This run uses the ASAP7 PDK with modified .lib files. The gates' delay, capacitance and power values were changed, so the results differ from those of the original ASAP7. The other PDK files (.lef, .gds, wire RC) are unchanged.

$ cat src/rtl/fg_config_bank.sv
// -----------------------------------------------------------------------------
// fg_config_bank
//
// Double-buffered configuration register bank for the function generator.
// Host writes arrive on a pad-level parallel bus with an asynchronous,
// active-low write strobe. They land in shadow registers. A commit copies the
// whole shadow image into the active bus in a single edge. A commit is either
// commanded through the CMD register or, in auto mode, taken at the next
// waveform period boundary. The generator therefore never sees a partially
// updated configuration in the middle of a period.
//
// Parameters
//   DATA_W       width of each config register and of the data bus
//   NUM_REGS     number of config registers (must be < 2**ADDR_W)
//   ADDR_W       address width; the all-ones address is the CMD register
//   SYNC_STAGES  flip-flop stages per strobe synchroniser (>= 2)
//   RESET_VALUES flat reset image, reg 0 in the MSBs
//
// Ports
//   clk_i          single clock, rising edge
//   rst_i          synchronous reset, active high
//   data_i         write data (host holds it stable around the strobe)
//   addr_i         write/read address (host holds it stable)
//   wr_n_async_i   asynchronous write strobe, active low
//   en_async_i     asynchronous generator enable
//   period_end_i   one-cycle pulse at a waveform period boundary
//   cr_bus_o       active configuration, reg 0 in the MSBs
//   enable_o       synchronised enable
//   cfg_update_o   one-cycle pulse in the cycle after every commit
//   pending_o      shadow holds writes that are not yet committed
//   addr_err_o     sticky flag, set by a write to an unmapped address
//   rd_data_o      registered readback (shadow, CMD status, or zero)
//
// CMD register write bits: bit0 commit now, bit1 auto-commit mode,
// bit2 clear addr_err. CMD readback: {0.., addr_err, pending, auto}.
// -----------------------------------------------------------------------------
module fg_config_bank #(
    parameter int DATA_W      = 8,
    parameter int NUM_REGS    = 7,
    parameter int ADDR_W      = 3,
    parameter int SYNC_STAGES = 2,
    parameter logic [NUM_REGS*DATA_W-1:0] RESET_VALUES =
        {8'h49, 8'h05, 8'h00, 8'h00, 8'h00, 8'h32, 8'h00}
) (
    input  logic                         clk_i,
    input  logic                         rst_i,
    input  logic [DATA_W-1:0]            data_i,
    input  logic [ADDR_W-1:0]            addr_i,
    input  logic                         wr_n_async_i,
    input  logic                         en_async_i,
    input  logic                         period_end_i,
    output logic [NUM_REGS*DATA_W-1:0]   cr_bus_o,
    output logic                         enable_o,
    output logic                         cfg_update_o,
    output logic                         pending_o,
    output logic                         addr_err_o,
    output logic [DATA_W-1:0]            rd_data_o
);

    // The CMD register sits at the top of the address space.
    localparam logic [ADDR_W-1:0] CMD_ADDR    = {ADDR_W{1'b1}};
    localparam logic [ADDR_W-1:0] NUM_REGS_A  = ADDR_W'(NUM_REGS);

    // Synchroniser and edge-detect state
    logic [SYNC_STAGES-1:0] wr_sync_r;
    logic                   wr_prev_r;
    logic [SYNC_STAGES-1:0] en_sync_r;

    // Register storage
    logic [DATA_W-1:0]      shadow_r [NUM_REGS];
    logic [DATA_W-1:0]      active_r [NUM_REGS];

    // Control / status state
    logic                   auto_r;
    logic                   pending_r;
    logic                   addr_err_r;
    logic                   cfg_update_r;
    logic [DATA_W-1:0]      rd_data_r;

    // Combinational decode
    logic                   wr_strobe_s;
    logic                   hit_reg_s;
    logic                   hit_cmd_s;
    logic                   reg_wr_s;
    logic                   cmd_wr_s;
    logic                   bad_wr_s;
    logic                   cmd_commit_s;
    logic                   auto_commit_s;
    logic                   commit_s;
    logic [DATA_W-1:0]      rd_mux_s;
    logic [NUM_REGS*DATA_W-1:0] cr_bus_s;

    // Write strobe synchroniser plus prev register. Stages reset to "strobe
    // active" so that a wr_n held low across reset release is not a write.
    always_ff @(posedge clk_i) begin
        if (rst_i) begin
            wr_sync_r <= {SYNC_STAGES{1'b1}};
            wr_prev_r <= 1'b1;
        end else begin
            wr_sync_r <= {wr_sync_r[SYNC_STAGES-2:0], ~wr_n_async_i};
            wr_prev_r <= wr_sync_r[SYNC_STAGES-1];
        end
    end

    // Enable synchroniser; its last stage drives enable_o directly.
    always_ff @(posedge clk_i) begin
        if (rst_i) begin
            en_sync_r <= {SYNC_STAGES{1'b0}};
        end else begin
            en_sync_r <= {en_sync_r[SYNC_STAGES-2:0], en_async_i};
        end
    end

    // Strobe qualification, address decode and commit arbitration.
    always_comb begin
        wr_strobe_s   = wr_sync_r[SYNC_STAGES-1] & ~wr_prev_r;
        hit_reg_s     = (addr_i < NUM_REGS_A);
        hit_cmd_s     = (addr_i == CMD_ADDR);
        reg_wr_s      = wr_strobe_s & hit_reg_s;
        cmd_wr_s      = wr_strobe_s & hit_cmd_s;
        bad_wr_s      = wr_strobe_s & ~hit_reg_s & ~hit_cmd_s;
        // A CMD commit ignores the mode bit; the auto path uses the mode
        // already stored, so both firing on one edge is still one commit.
        cmd_commit_s  = cmd_wr_s & data_i[0];
        auto_commit_s = period_end_i & auto_r & pending_r;
        commit_s      = cmd_commit_s | auto_commit_s;
    end

    // Shadow registers: host writes only.
    always_ff @(posedge clk_i) begin
        if (rst_i) begin
            for (int i = 0; i < NUM_REGS; i++) begin
                shadow_r[i] <= RESET_VALUES[(NUM_REGS-1-i)*DATA_W +: DATA_W];
            end
        end else begin
            for (int i = 0; i < NUM_REGS; i++) begin
                if (reg_wr_s && (addr_i == ADDR_W'(i))) begin
                    shadow_r[i] <= data_i;
                end
            end
        end
    end

    // Active registers: whole-image copy from shadow on commit. The copy uses
    // the shadow value from before any write landing on the same edge.
    always_ff @(posedge clk_i) begin
        if (rst_i) begin
            for (int i = 0; i < NUM_REGS; i++) begin
                active_r[i] <= RESET_VALUES[(NUM_REGS-1-i)*DATA_W +: DATA_W];
            end
        end else begin
            if (commit_s) begin
                for (int i = 0; i < NUM_REGS; i++) begin
                    active_r[i] <= shadow_r[i];
                end
            end
        end
    end

    // Mode, pending, sticky error and commit pulse.
    always_ff @(posedge clk_i) begin
        if (rst_i) begin
            auto_r       <= 1'b0;
            pending_r    <= 1'b0;
            addr_err_r   <= 1'b0;
            cfg_update_r <= 1'b0;
        end else begin
            cfg_update_r <= commit_s;
            // A write coinciding with a commit is not part of that commit,
            // so it keeps the shadow marked as pending.
            if (reg_wr_s) begin
                pending_r <= 1'b1;
            end else if (commit_s) begin
                pending_r <= 1'b0;
            end
            if (cmd_wr_s) begin
                auto_r <= data_i[1];
            end
            if (bad_wr_s) begin
                addr_err_r <= 1'b1;
            end else if (cmd_wr_s && data_i[2]) begin
                addr_err_r <= 1'b0;
            end
        end
    end

    // Readback selection from the current address.
    always_comb begin
        rd_mux_s = {DATA_W{1'b0}};
        if (hit_reg_s) begin
            for (int i = 0; i < NUM_REGS; i++) begin
                rd_mux_s = (addr_i == ADDR_W'(i)) ? shadow_r[i] : rd_mux_s;
            end
        end else if (hit_cmd_s) begin
            rd_mux_s = DATA_W'({addr_err_r, pending_r, auto_r});
        end else begin
            rd_mux_s = {DATA_W{1'b0}};
        end
    end

    // Readback register.
    always_ff @(posedge clk_i) begin
        if (rst_i) begin
            rd_data_r <= {DATA_W{1'b0}};
        end else begin
            rd_data_r <= rd_mux_s;
        end
    end

    // Pack the active registers onto the flat bus, reg 0 in the MSBs.
    always_comb begin
        cr_bus_s = {(NUM_REGS*DATA_W){1'b0}};
        for (int i = 0; i < NUM_REGS; i++) begin
            cr_bus_s[(NUM_REGS-1-i)*DATA_W +: DATA_W] = active_r[i];
        end
    end

    assign cr_bus_o     = cr_bus_s;
    assign enable_o     = en_sync_r[SYNC_STAGES-1];
    assign cfg_update_o = cfg_update_r;
    assign pending_o    = pending_r;
    assign addr_err_o   = addr_err_r;
    assign rd_data_o    = rd_data_r;

endmodule

$ cat config.mk
export PLATFORM = asap7
export DESIGN_NAME = fg_config_bank
export DESIGN_NICKNAME = d
export VERILOG_FILES = /design/src/rtl/fg_config_bank.sv
export SDC_FILE = /design/constraint.sdc
export NUM_CORES = 1
export LEC_CHECK = 0
export ABC_AREA = 1
export BUFFER_PORTS_ARGS = -buffer_cell BUFx2_ASAP7_75t_R
export CORE_MARGIN = 1.5
export CORE_UTILIZATION = 55
export CORNER = WC
export CTS_BUF_LIST = BUFx8_ASAP7_75t_R
export DETAILED_ROUTE_END_ITERATION = 10
export GPL_TIMING_DRIVEN = 0
export PLACE_DENSITY = 0.8
export SYNTH_ARGS = -nofsm -noshare
export SYNTH_HDL_FRONTEND = slang
export SYNTH_SLANG_ARGS = --single-unit
export WC_NLDM_LIB_FILES = /design/modified/asap7sc7p5t_AO_RVT_SS_nldm_211120.lib /design/modified/asap7sc7p5t_INVBUF_RVT_SS_nldm_220122.lib /design/modified/asap7sc7p5t_OA_RVT_SS_nldm_211120.lib /design/modified/asap7sc7p5t_SIMPLE_RVT_SS_nldm_211120.lib /design/modified/asap7sc7p5t_SEQ_RVT_SS_nldm_220123.lib
$ cat constraint.sdc
# times in ps, capacitances in fF
create_clock -name clk_i -period 330 [get_ports clk_i]
set_clock_uncertainty 10 [all_clocks]
set_input_delay 49.5 -clock clk_i [delete_from_list [all_inputs] [get_ports clk_i]]
set_output_delay 49.5 -clock clk_i [all_outputs]
set_load 1 [all_outputs]
$ cat asap7_excerpts/config.mk
# From asap7/config.mk (excerpt)
# A value set with ?= is a default, which the design's own settings replace.
export DONT_USE_CELLS          = *x1p*_ASAP7* *xp*_ASAP7*
export DONT_USE_CELLS          += SDF* ICG*
export MIN_ROUTING_LAYER       ?= M2
export MIN_CLK_ROUTING_LAYER   ?= M4
export MAX_ROUTING_LAYER       ?= M7
$ cat asap7_excerpts/tech.lef
# From asap7/lef/asap7_tech_1x_201209.lef (excerpt)
LAYER M2
  TYPE ROUTING ;
  DIRECTION HORIZONTAL ;
  WIDTH 0.018 ;
  PITCH 0.045 0.036 ;
END M2
LAYER M3
  TYPE ROUTING ;
  DIRECTION VERTICAL ;
  PITCH 0.036 ;
  WIDTH 0.018 ;
END M3
LAYER M4
  TYPE ROUTING ;
  DIRECTION HORIZONTAL ;
  PITCH 0.048 ;
  WIDTH 0.024 ;
END M4
LAYER M5
  TYPE ROUTING ;
  DIRECTION VERTICAL ;
  PITCH 0.048 ;
  WIDTH 0.024 ;
END M5
LAYER M6
  TYPE ROUTING ;
  DIRECTION HORIZONTAL ;
  PITCH 0.064 ;
  WIDTH 0.032 ;
END M6
LAYER M7
  TYPE ROUTING ;
  DIRECTION VERTICAL ;
  PITCH 0.064 ;
  WIDTH 0.032 ;
  TYPE ROUTING ;
  DIRECTION VERTICAL ;
END M7
# From asap7/lef/asap7sc7p5t_28_R_1x_220121a.lef (excerpt)
SITE asap7sc7p5t
  CLASS CORE ;
  SIZE 0.054 BY 0.270 ;
END asap7sc7p5t
$ cat asap7_excerpts/setRC.tcl
# From asap7/setRC.tcl (excerpt)
# Resistance in kohm and capacitance in fF, per um of wire. Final timing uses extracted values instead.
set_layer_rc -layer M2 -resistance 4.62311E-02 -capacitance 1.84542E-01
set_layer_rc -layer M3 -resistance 3.63251E-02 -capacitance 1.53955E-01
set_layer_rc -layer M4 -resistance 2.03083E-02 -capacitance 1.89434E-01
set_layer_rc -layer M5 -resistance 1.93005E-02 -capacitance 1.71593E-01
set_layer_rc -layer M6 -resistance 1.18619E-02 -capacitance 1.76146E-01
set_layer_rc -layer M7 -resistance 1.25311E-02 -capacitance 1.47030E-01
set_wire_rc -signal -resistance 3.23151E-02 -capacitance 1.73323E-01
set_wire_rc -clock -resistance 5.13971E-02 -capacitance 1.44549E-01
$ cat asap7_excerpts/modified/cells.lib
/* modified .lib: these are not the original PDK's values */
/* Excerpt of the modified library that the flow read. Cells: for some kinds of gate, the type with
   the most instances after synthesis. Some cells of the worst setup path after layout are included.
   Some of that path's arcs have their delay table, with only the index points near the path's slews
   and loads. The other tables are samples, cut to their first index points. All files have the
   units and conditions of the first. Everything else is left out. */
/* /design/modified/asap7sc7p5t_AO_RVT_SS_nldm_211120.lib (modified) */
library (asap7sc7p5t_AO_RVT_SS_nldm_211120) {
  delay_model : table_lookup;
  capacitive_load_unit (1,ff);
  leakage_power_unit : "1pW";
  time_unit : "1ps";
  voltage_unit : "1V";
  input_threshold_pct_fall : 50;
  input_threshold_pct_rise : 50;
  nom_voltage : 0.63;
  output_threshold_pct_fall : 50;
  output_threshold_pct_rise : 50;
  slew_lower_threshold_pct_fall : 10;
  slew_lower_threshold_pct_rise : 10;
  slew_upper_threshold_pct_fall : 90;
  slew_upper_threshold_pct_rise : 90;
  lu_table_template (delay_template_7x7_x1) {
    variable_1 : input_net_transition;
    variable_2 : total_output_net_capacitance;
  }
  cell (AOI21x1_ASAP7_75t_R) {
    area : 0.11664;
    leakage_power () {
      value : 2586.54;
    }
    pin (Y) {
      direction : output;
      function : "(!A1 * !B) + (!A2 * !B)";
      max_capacitance : 23.04;
      timing () {
        related_pin : "A1";
        timing_sense : negative_unate;
        timing_type : combinational;
        cell_rise (delay_template_7x7_x1) {
          index_1 ("10, 20");
          index_2 ("0.72, 1.44");
          values ( \
            "13.5102, 17.6395", \
            "15.5491, 19.7003" \
          );
        }
      }
    }
    pin (A1) {
      direction : input;
      capacitance : 0.926505;
    }
    pin (A2) {
      direction : input;
      capacitance : 0.796817;
    }
    pin (B) {
      direction : input;
      capacitance : 0.959715;
    }
  }
}
/* /design/modified/asap7sc7p5t_INVBUF_RVT_SS_nldm_220122.lib (modified) */
library (asap7sc7p5t_INVBUF_RVT_SS_nldm_211120) {
  lu_table_template (delay_template_7x7_x1) {
    variable_1 : input_net_transition;
    variable_2 : total_output_net_capacitance;
  }
  power_lut_template (power_template_7x7_x1) {
    variable_1 : input_transition_time;
    variable_2 : total_output_net_capacitance;
  }
  cell (BUFx2_ASAP7_75t_R) {
    area : 0.0729;
    leakage_power () {
      value : 2564.82;
    }
    pin (Y) {
      direction : output;
      function : "A";
      max_capacitance : 92.16;
    }
    pin (A) {
      direction : input;
      capacitance : 0.62806;
    }
  }
  cell (BUFx6f_ASAP7_75t_R) {
    area : 0.1458;
    pin (Y) {
      direction : output;
      function : "A";
      max_capacitance : 184.32;
      timing () {
        related_pin : "A";
        timing_sense : positive_unate;
        timing_type : combinational;
        cell_rise (delay_template_7x7_x1) {
          index_1 ("10, 20, 40");
          index_2 ("2.88, 5.76");
          values ( \
            "19.9675, 23.3961", \
            "23.2204, 26.5634", \
            "29.0846, 32.4063" \
          );
        }
      }
    }
    pin (A) {
      direction : input;
      capacitance : 1.38786;
    }
  }
  cell (INVx1_ASAP7_75t_R) {
    area : 0.04374;
    leakage_power () {
      value : 1159.74;
    }
    pin (Y) {
      direction : output;
      function : "!A";
      max_capacitance : 46.08;
      timing () {
        related_pin : "A";
        timing_sense : negative_unate;
        timing_type : combinational;
        cell_fall (delay_template_7x7_x1) {
          index_1 ("10, 20, 40, 80");
          index_2 ("0.72, 1.44");
          values ( \
            "12.1466, 16.3047", \
            "16.1188, 20.8885", \
            "21.7351, 28.4755", \
            "29.3118, 39.0284" \
          );
        }
      }
      internal_power () {
        related_pin : "A";
        rise_power (power_template_7x7_x1) {
          index_1 ("5, 10, 20");
          index_2 ("0.72, 1.44");
          values ( \
            "0.166828, 0.169404", \
            "0.162059, 0.16573", \
            "0.156595, 0.159133" \
          );
        }
      }
    }
    pin (A) {
      direction : input;
      capacitance : 0.729245;
    }
  }
}
/* /design/modified/asap7sc7p5t_OA_RVT_SS_nldm_211120.lib (modified) */
library (asap7sc7p5t_OA_RVT_SS_nldm_211120) {
  lu_table_template (delay_template_7x7_x1) {
    variable_1 : input_net_transition;
    variable_2 : total_output_net_capacitance;
  }
  cell (OAI21x1_ASAP7_75t_R) {
    area : 0.11664;
    leakage_power () {
      value : 5269.42;
    }
    pin (Y) {
      direction : output;
      function : "(!A1 * !A2) + (!B)";
      max_capacitance : 46.08;
      timing () {
        related_pin : "A1";
        timing_sense : negative_unate;
        timing_type : combinational;
        cell_rise (delay_template_7x7_x1) {
          index_1 ("5, 10");
          index_2 ("0.72, 1.44");
          values ( \
            "17.9834, 23.5481", \
            "19.6623, 25.2005" \
          );
        }
      }
    }
    pin (A1) {
      direction : input;
      capacitance : 1.21332;
    }
    pin (A2) {
      direction : input;
      capacitance : 1.03175;
    }
    pin (B) {
      direction : input;
      capacitance : 1.37772;
    }
  }
}
/* /design/modified/asap7sc7p5t_SIMPLE_RVT_SS_nldm_211120.lib (modified) */
library (asap7sc7p5t_SIMPLE_RVT_SS_nldm_211120) {
  lu_table_template (delay_template_7x7_x1) {
    variable_1 : input_net_transition;
    variable_2 : total_output_net_capacitance;
  }
  power_lut_template (power_template_7x7_x1) {
    variable_1 : input_transition_time;
    variable_2 : total_output_net_capacitance;
  }
  cell (AND2x2_ASAP7_75t_R) {
    area : 0.08748;
    leakage_power () {
      value : 5217.04;
    }
    pin (Y) {
      direction : output;
      function : "(A * B)";
      max_capacitance : 92.16;
      timing () {
        related_pin : "A";
        timing_sense : positive_unate;
        timing_type : combinational;
        cell_rise (delay_template_7x7_x1) {
          index_1 ("5, 10, 20");
          index_2 ("1.44, 2.88");
          values ( \
            "32.5813, 39.1143", \
            "34.2232, 40.7529", \
            "37.2394, 43.7488" \
          );
        }
      }
    }
    pin (A) {
      direction : input;
      capacitance : 0.456446;
    }
    pin (B) {
      direction : input;
      capacitance : 0.500196;
    }
  }
  cell (NAND2x1_ASAP7_75t_R) {
    area : 0.08748;
    leakage_power () {
      value : 1438.06;
    }
    pin (Y) {
      direction : output;
      function : "(!A) + (!B)";
      max_capacitance : 46.08;
      internal_power () {
        related_pin : "B";
        rise_power (power_template_7x7_x1) {
          index_1 ("5, 10");
          index_2 ("0.72, 1.44");
          values ( \
            "0.255476, 0.263467", \
            "0.244984, 0.254989" \
          );
        }
      }
    }
    pin (A) {
      direction : input;
      capacitance : 1.06363;
    }
    pin (B) {
      direction : input;
      capacitance : 1.06311;
    }
  }
  cell (NAND3x1_ASAP7_75t_R) {
    area : 0.16038;
    pin (Y) {
      direction : output;
      function : "(!A) + (!B) + (!C)";
      max_capacitance : 46.08;
      timing () {
        related_pin : "A";
        timing_sense : negative_unate;
        timing_type : combinational;
        cell_fall (delay_template_7x7_x1) {
          index_1 ("10, 20");
          index_2 ("0.72, 1.44, 2.88");
          values ( \
            "9.23287, 11.9004, 16.928", \
            "11.5037, 14.3359, 19.3911" \
          );
        }
      }
    }
    pin (A) {
      direction : input;
      capacitance : 1.38609;
    }
    pin (B) {
      direction : input;
      capacitance : 1.34678;
    }
    pin (C) {
      direction : input;
      capacitance : 1.28717;
    }
  }
  cell (NOR2x1_ASAP7_75t_R) {
    area : 0.08748;
    leakage_power () {
      value : 2258.73;
    }
    pin (Y) {
      direction : output;
      function : "(!A * !B)";
      max_capacitance : 46.08;
    }
    pin (A) {
      direction : input;
      capacitance : 1.10004;
    }
    pin (B) {
      direction : input;
      capacitance : 1.11812;
    }
  }
  cell (NOR2x2_ASAP7_75t_R) {
    area : 0.1458;
    pin (Y) {
      direction : output;
      function : "(!A * !B)";
      max_capacitance : 92.16;
      timing () {
        related_pin : "B";
        timing_sense : negative_unate;
        timing_type : combinational;
        cell_fall (delay_template_7x7_x1) {
          index_1 ("40, 80");
          index_2 ("1.44, 2.88");
          values ( \
            "31.146, 38.9858", \
            "42.0993, 53.0442" \
          );
        }
      }
    }
    pin (A) {
      direction : input;
      capacitance : 2.11785;
    }
    pin (B) {
      direction : input;
      capacitance : 2.25485;
    }
  }
  cell (OR4x1_ASAP7_75t_R) {
    area : 0.10206;
    leakage_power () {
      value : 1910.96;
    }
    pin (Y) {
      direction : output;
      function : "(A) + (B) + (C) + (D)";
      max_capacitance : 46.08;
      timing () {
        related_pin : "A";
        timing_sense : positive_unate;
        timing_type : combinational;
        cell_rise (delay_template_7x7_x1) {
          index_1 ("5, 10");
          index_2 ("0.72, 1.44");
          values ( \
            "21.2665, 26.6499", \
            "23.3339, 28.7183" \
          );
        }
      }
    }
    pin (A) {
      direction : input;
      capacitance : 0.509669;
    }
    pin (B) {
      direction : input;
      capacitance : 0.46909;
    }
    pin (C) {
      direction : input;
      capacitance : 0.465385;
    }
    pin (D) {
      direction : input;
      capacitance : 0.48295;
    }
  }
  cell (TIELOx1_ASAP7_75t_R) {
    area : 0.04374;
    leakage_power () {
      value : 2.96737;
    }
    pin (L) {
      direction : output;
      function : "0";
    }
  }
}
/* /design/modified/asap7sc7p5t_SEQ_RVT_SS_nldm_220123.lib (modified) */
library (asap7sc7p5t_SEQ_RVT_SS_nldm_220123) {
  lu_table_template (delay_template_7x7) {
    variable_1 : input_net_transition;
    variable_2 : total_output_net_capacitance;
  }
  power_lut_template (passive_power_template_7x1) {
    variable_1 : input_transition_time;
  }
  cell (DFFHQNx1_ASAP7_75t_R) {
    area : 0.2916;
    leakage_power () {
      value : 8248.39;
    }
    pin (QN) {
      direction : output;
      function : "IQN";
      max_capacitance : 46.08;
      timing () {
        related_pin : "CLK";
        timing_sense : non_unate;
        timing_type : rising_edge;
        cell_rise (delay_template_7x7) {
          index_1 ("10, 20, 40, 80");
          index_2 ("0.72, 1.44");
          values ( \
            "68.5795, 75.9864", \
            "72.1493, 79.5514", \
            "78.7441, 86.1457", \
            "88.7647, 96.1947" \
          );
        }
      }
    }
    pin (CLK) {
      direction : input;
      capacitance : 0.433239;
      internal_power () {
        when : "(!D * !QN)";
        fall_power (passive_power_template_7x1) {
          index_1 ("5, 10, 20");
          values ( \
            "0.47838, 0.476151, 0.471808" \
          );
        }
      }
    }
    pin (D) {
      direction : input;
      capacitance : 0.508984;
    }
    ff (IQN,IQNN) {
      clocked_on : "CLK";
      next_state : "!D";
    }
  }
}
Results with the modified .lib:
## Use of the excerpt's cells after synthesis

Instances and area:

| library cell | count | area of all instances (sq um) |
|---|---|---|
| NAND2x1 | 163 | 14.259 |
| INVx1 | 163 | 7.130 |
| DFFHQNx1 | 128 | 37.325 |
| NAND3x1 | 71 | 11.387 |
| AOI21x1 | 31 | 3.616 |
| OAI21x1 | 24 | 2.799 |
| BUFx2 | 19 | 1.385 |
| OR4x1 | 16 | 1.633 |
| NOR2x1 | 9 | 0.787 |
| BUFx6f | 4 | 0.583 |
| NOR2x2 | 2 | 0.292 |
| AND2x2 | 1 | 0.087 |
| TIELOx1 | 1 | 0.044 |
| other types (14) | 107 | 15.090 |
| all cells | 739 | 96.418 |

## Cell delays on the worst setup path of the routed design

With extracted wires. A load is pins plus wire; the timer also models wire resistance, so a delay can differ from the table's value at that load.

- Kind: register to register
- Clock arrival at the launching flip-flop: 83.2 ps

Arcs:

| library cell | timing arc | transitions | input wire delay (ps) | slew at the input (ps) | fanout | output load (fF) | cell delay (ps) |
|---|---|---|---|---|---|---|---|
| DFFHQNx1 | CLK->QN | rise->rise | 0.0 | 20.1 | 2 | 1.42 | 79.3 |
| INVx1 | A->Y | rise->fall | 0.1 | 37.2 | 1 | 1.11 | 24.4 |
| NAND2x1 | B->Y | fall->rise | 0.0 | 24.9 | 3 | 4.63 | 36.1 |
| NOR2x2 | B->Y | rise->fall | 0.9 | 64.3 | 2 | 2.40 | 44.2 |
| BUFx3 | A->Y | fall->fall | 0.1 | 46.6 | 1 | 0.98 | 33.5 |
| AOI21x1 | A1->Y | fall->rise | 0.1 | 10.7 | 1 | 1.41 | 17.6 |
| BUFx6f | A->Y | rise->rise | 0.1 | 28.9 | 4 | 5.38 | 28.3 |
| BUFx16f | A->Y | rise->rise | 1.1 | 18.0 | 8 | 23.56 | 29.9 |
| BUFx12f | A->Y | rise->rise | 7.4 | 36.9 | 5 | 9.71 | 30.4 |
| NAND3x1 | A->Y | rise->fall | 0.9 | 18.2 | 1 | 2.14 | 16.3 |
| NAND2x2 | A->Y | fall->rise | 0.2 | 38.3 | 1 | 0.57 | 18.6 |

- Arrival time: 452.8 ps
- Data required time: 382.7 ps
- Path slack: -70.1 ps

Results with the modified .lib:
==> flow_summary.json <==
{
  "finalCritPeriodShare_pct": 121,
  "cts_buffers": 17,
  "finalSetupTns_ps": -5765,
  "cts_buffer_depth": 2,
  "post_drt_via_cell_ratio": 6.55,
  "failed_checks": "setup timing",
  "cts_root_buf": "BUFx8",
  "netlist_area_um2": 96.4,
  "status": "finished with violations",
  "clkSlewWorstSetupHoldPaths_ps": 21,
  "power_w": 0.000804,
  "place.gp.congestion": 0.605,
  "setup_viol": 114,
  "ys_async_sr_fraction_pct": 0,
  "cp-startpoint": "wr_sync_r[1]",
  "critPathKind": "flop to flop",
  "grt_start_max_net_pins": 17,
  "htreeDepth": 4,
  "hpwl_um": 1550,
  "cp-start-kind": "flop",
  "hp-class": "input port to flop",
  "grt_pass1_vias": 6210,
  "endpoint": "active_r[0][39]",
  "max-cap-violations": 0,
  "grt_first_pass_wirelength_um": 3300,
  "vias": 6463,
  "synth_fp_nets": 755,
  "grt.overflow.total": 0,
  "r2r_slack_ps": -70,
  "max-slew-margin-rel_pct": 51.3,
  "path_cells": "INVx1, NAND2x1, NOR2x2, BUFx3, AOI21x1, BUFx6f, BUFx16f, BUFx12f, NAND3x1, NAND2x2",
  "holdWs_ps": 2.56,
  "power_density_nw_per_um2": 6640,
  "pre_cts_ws_ps": -87.8,
  "drc_errors": 0,
  "num_rows": 48,
  "yosys_warnings": 2,
  "setup_ws_ps": -70.1,
  "drive_gt1_share_pct": 34.2,
  "worstRegToRegCells": 10,
  "cp-end-kind": "flop",
  "portBuffers": 78,
  "cp_num_buf_inv": 5,
  "worst_pin_slew_ps": 156,
  "fin_cells": 987,
  "ys_seq_elements": 128,
  "routed_wl_um": 2130,
  "die_area_um2": 264,
  "crit_cells": 10,
  "die_w_um": 16.2,
  "power_leakage_nw": 2780,
  "rsz0062_at_grt": "true",
  "syn_inst": 739,
  "maxSlewViolCount": 0,
  "yosysUniqueCellTypes": 27,
  "dp_cells": 913,
  "post_drt_wl_per_cell_um": 2.15,
  "hold_viol": 0,
  "crit_family": "buffers and inverters",
  "fmax_ghz": 2.50,
  "grt_use_total_pct": 10.1,
  "drt-pass1-iter-count": 3,
  "core_area_um2": 171,
  "cts_tree": "done",
  "regToRegStartpoint": "wr_sync_r[1]",
  "crit_required_ps": 383,
  "area_growth_pct": 25.6,
  "die_height_um": 16.2,
  "worstHoldStart": "wr_n_async_i",
  "clock_sinks": 128,
  "r2r-end": "active_r[0][39]",
  "ys.flop_type": "DFFHQNx1",
  "start_util_pct": 56.5,
  "diodes": 0,
  "ant_nets": 0,
  "crit_fanout": 8,
  "clkLatencyLatePin_ps": 84,
  "drtIter0Drc": 111,
  "vdd.ir_drop.worst_mv": 2.75,
  "final_nets": 895,
  "crit_arrival_ps": 453,
  "num_io_pins": 84,
  "finalCriticalPeriod_ps": 400,
  "slowest_stage": "DFFHQNx1",
  "post_synth.cell_area_avg_um2": 0.130,
  "cp_slowest_stage_delay_ps": 79,
  "seq_area_frac_synth_pct": 38.7
}
==> flip-flops by register name, summed over array words and instances, names as in the netlist <==
name	cells
pending_o	1
auto_r	1
wr_sync_r	2
shadow_r	56
rd_data_o	8
cfg_update_o	1
active_r	56
wr_prev_r	1
en_sync_r	2
==> cells in the mapped netlist, types with 2 or more instances <==
master,number,area share [%]
AO22x1,8,1.1
AOI211x1,12,2.2
AOI21x1,31,3.8
AOI22x1,16,2.4
BUFx12f,5,1.4
BUFx2,19,1.4
BUFx3,10,0.91
BUFx6f,4,0.60
DFFHQNx1,128,39
INVx1,163,7.4
INVx2,7,0.42
INVx3,3,0.23
NAND2x1,163,15
NAND2x2,39,5.9
NAND3x1,71,12
NOR2x1,9,0.82
NOR2x2,2,0.30
OA21x2,2,0.21
OAI21x1,24,2.9
OR4x1,16,1.7
==> tightest hold or removal path: stages <==
cell and delay (ps):
BUFx2 17, BUFx2 20, BUFx2 21, NAND2x1 9
==> cells in the final DEF, fill, tap and decap left out, types with 8 or more instances in the layout <==
cell type and n:
BUFx8 18, AOI211x1 12, NAND2x2 73, OAI21x1 24, NAND3x2 23, OR4x1 16
INVx1 162, NOR2x1 8, INVx2 12, BUFx2 105, AOI22x1 16, DFFHQNx1 128
NAND3x1 49, BUFx3 12, BUFx12f 16, BUFx6f 20, AOI21x1 31, AO22x1 8
NAND2x1 129
==> what timing repair did <==
action | CTS | global route
setup endpoints to repair | 114 | 112
resized for setup | 82 | 21
hold endpoints to repair | 7 | 1
hold buffers | 8 | 1
setup buffers | 27 | 5
cloned | 6 | 0
pin swaps | 45 | 12
==> through the flow <==
step	utilization [%]	instance area [um2]
3_3_place_gp	62.6	107
5_1_grt	70.9	121
6_report	70.9	121
3_5_place_dp	62.6	107
2_1_floorplan	-	98.4
4_1_cts	70.2	120
==> cells by family after synthesis <==
logic type,count (synthesis),synth area share (%)
AO/OA/AOI/OAI,95,13.0
buffers and inverters,212,12.4
AND/OR/NAND/NOR,303,35.8
other,1,0.0454
flip-flops,128,38.7
==> worst min-delay path by stage <==
stage	to	slack [ps]	depth (start not counted)
detailed placement	wr_sync_r[0]	53	2
global route	wr_sync_r[0]	1	4
finish	wr_sync_r[0]	3	4
floorplan	wr_sync_r[0]	31	1
global placement	wr_sync_r[0]	52	2
CTS	shadow_r[6][7]	0.2	3
==> per-layer routing <==
layer,global-route usage [%],wire [um],vias up
M1,-,-,2512
M2,22.2,777,3483
M3,20.8,1080,388
M4,2.86,197,80
M5,2.85,72,0
M6,0,0,0
M7,0,0,-
==> report_power, final <==
group	switching, W	internal (W)	leakage, nW	total, W
logic	0.0000533	0.0000322	1790	0.0000873
clock network	0.000149	0.000173	102	0.000322
registers	0.00000242	0.000391	890	0.000394
==> final cells by class <==
type,count,area (um2)
buffer,37,5.66
clock buffer,18,3.15
clock inverter,13,0.919
fill,759,49.7
inverter,174,7.90
multi-input combinational,398,52.0
sequential,128,37.3
tap,96,2.80
tie,1,0.0437
timing repair buffer,122,11.3
Note: power is estimated with default switching activity, not from simulation.
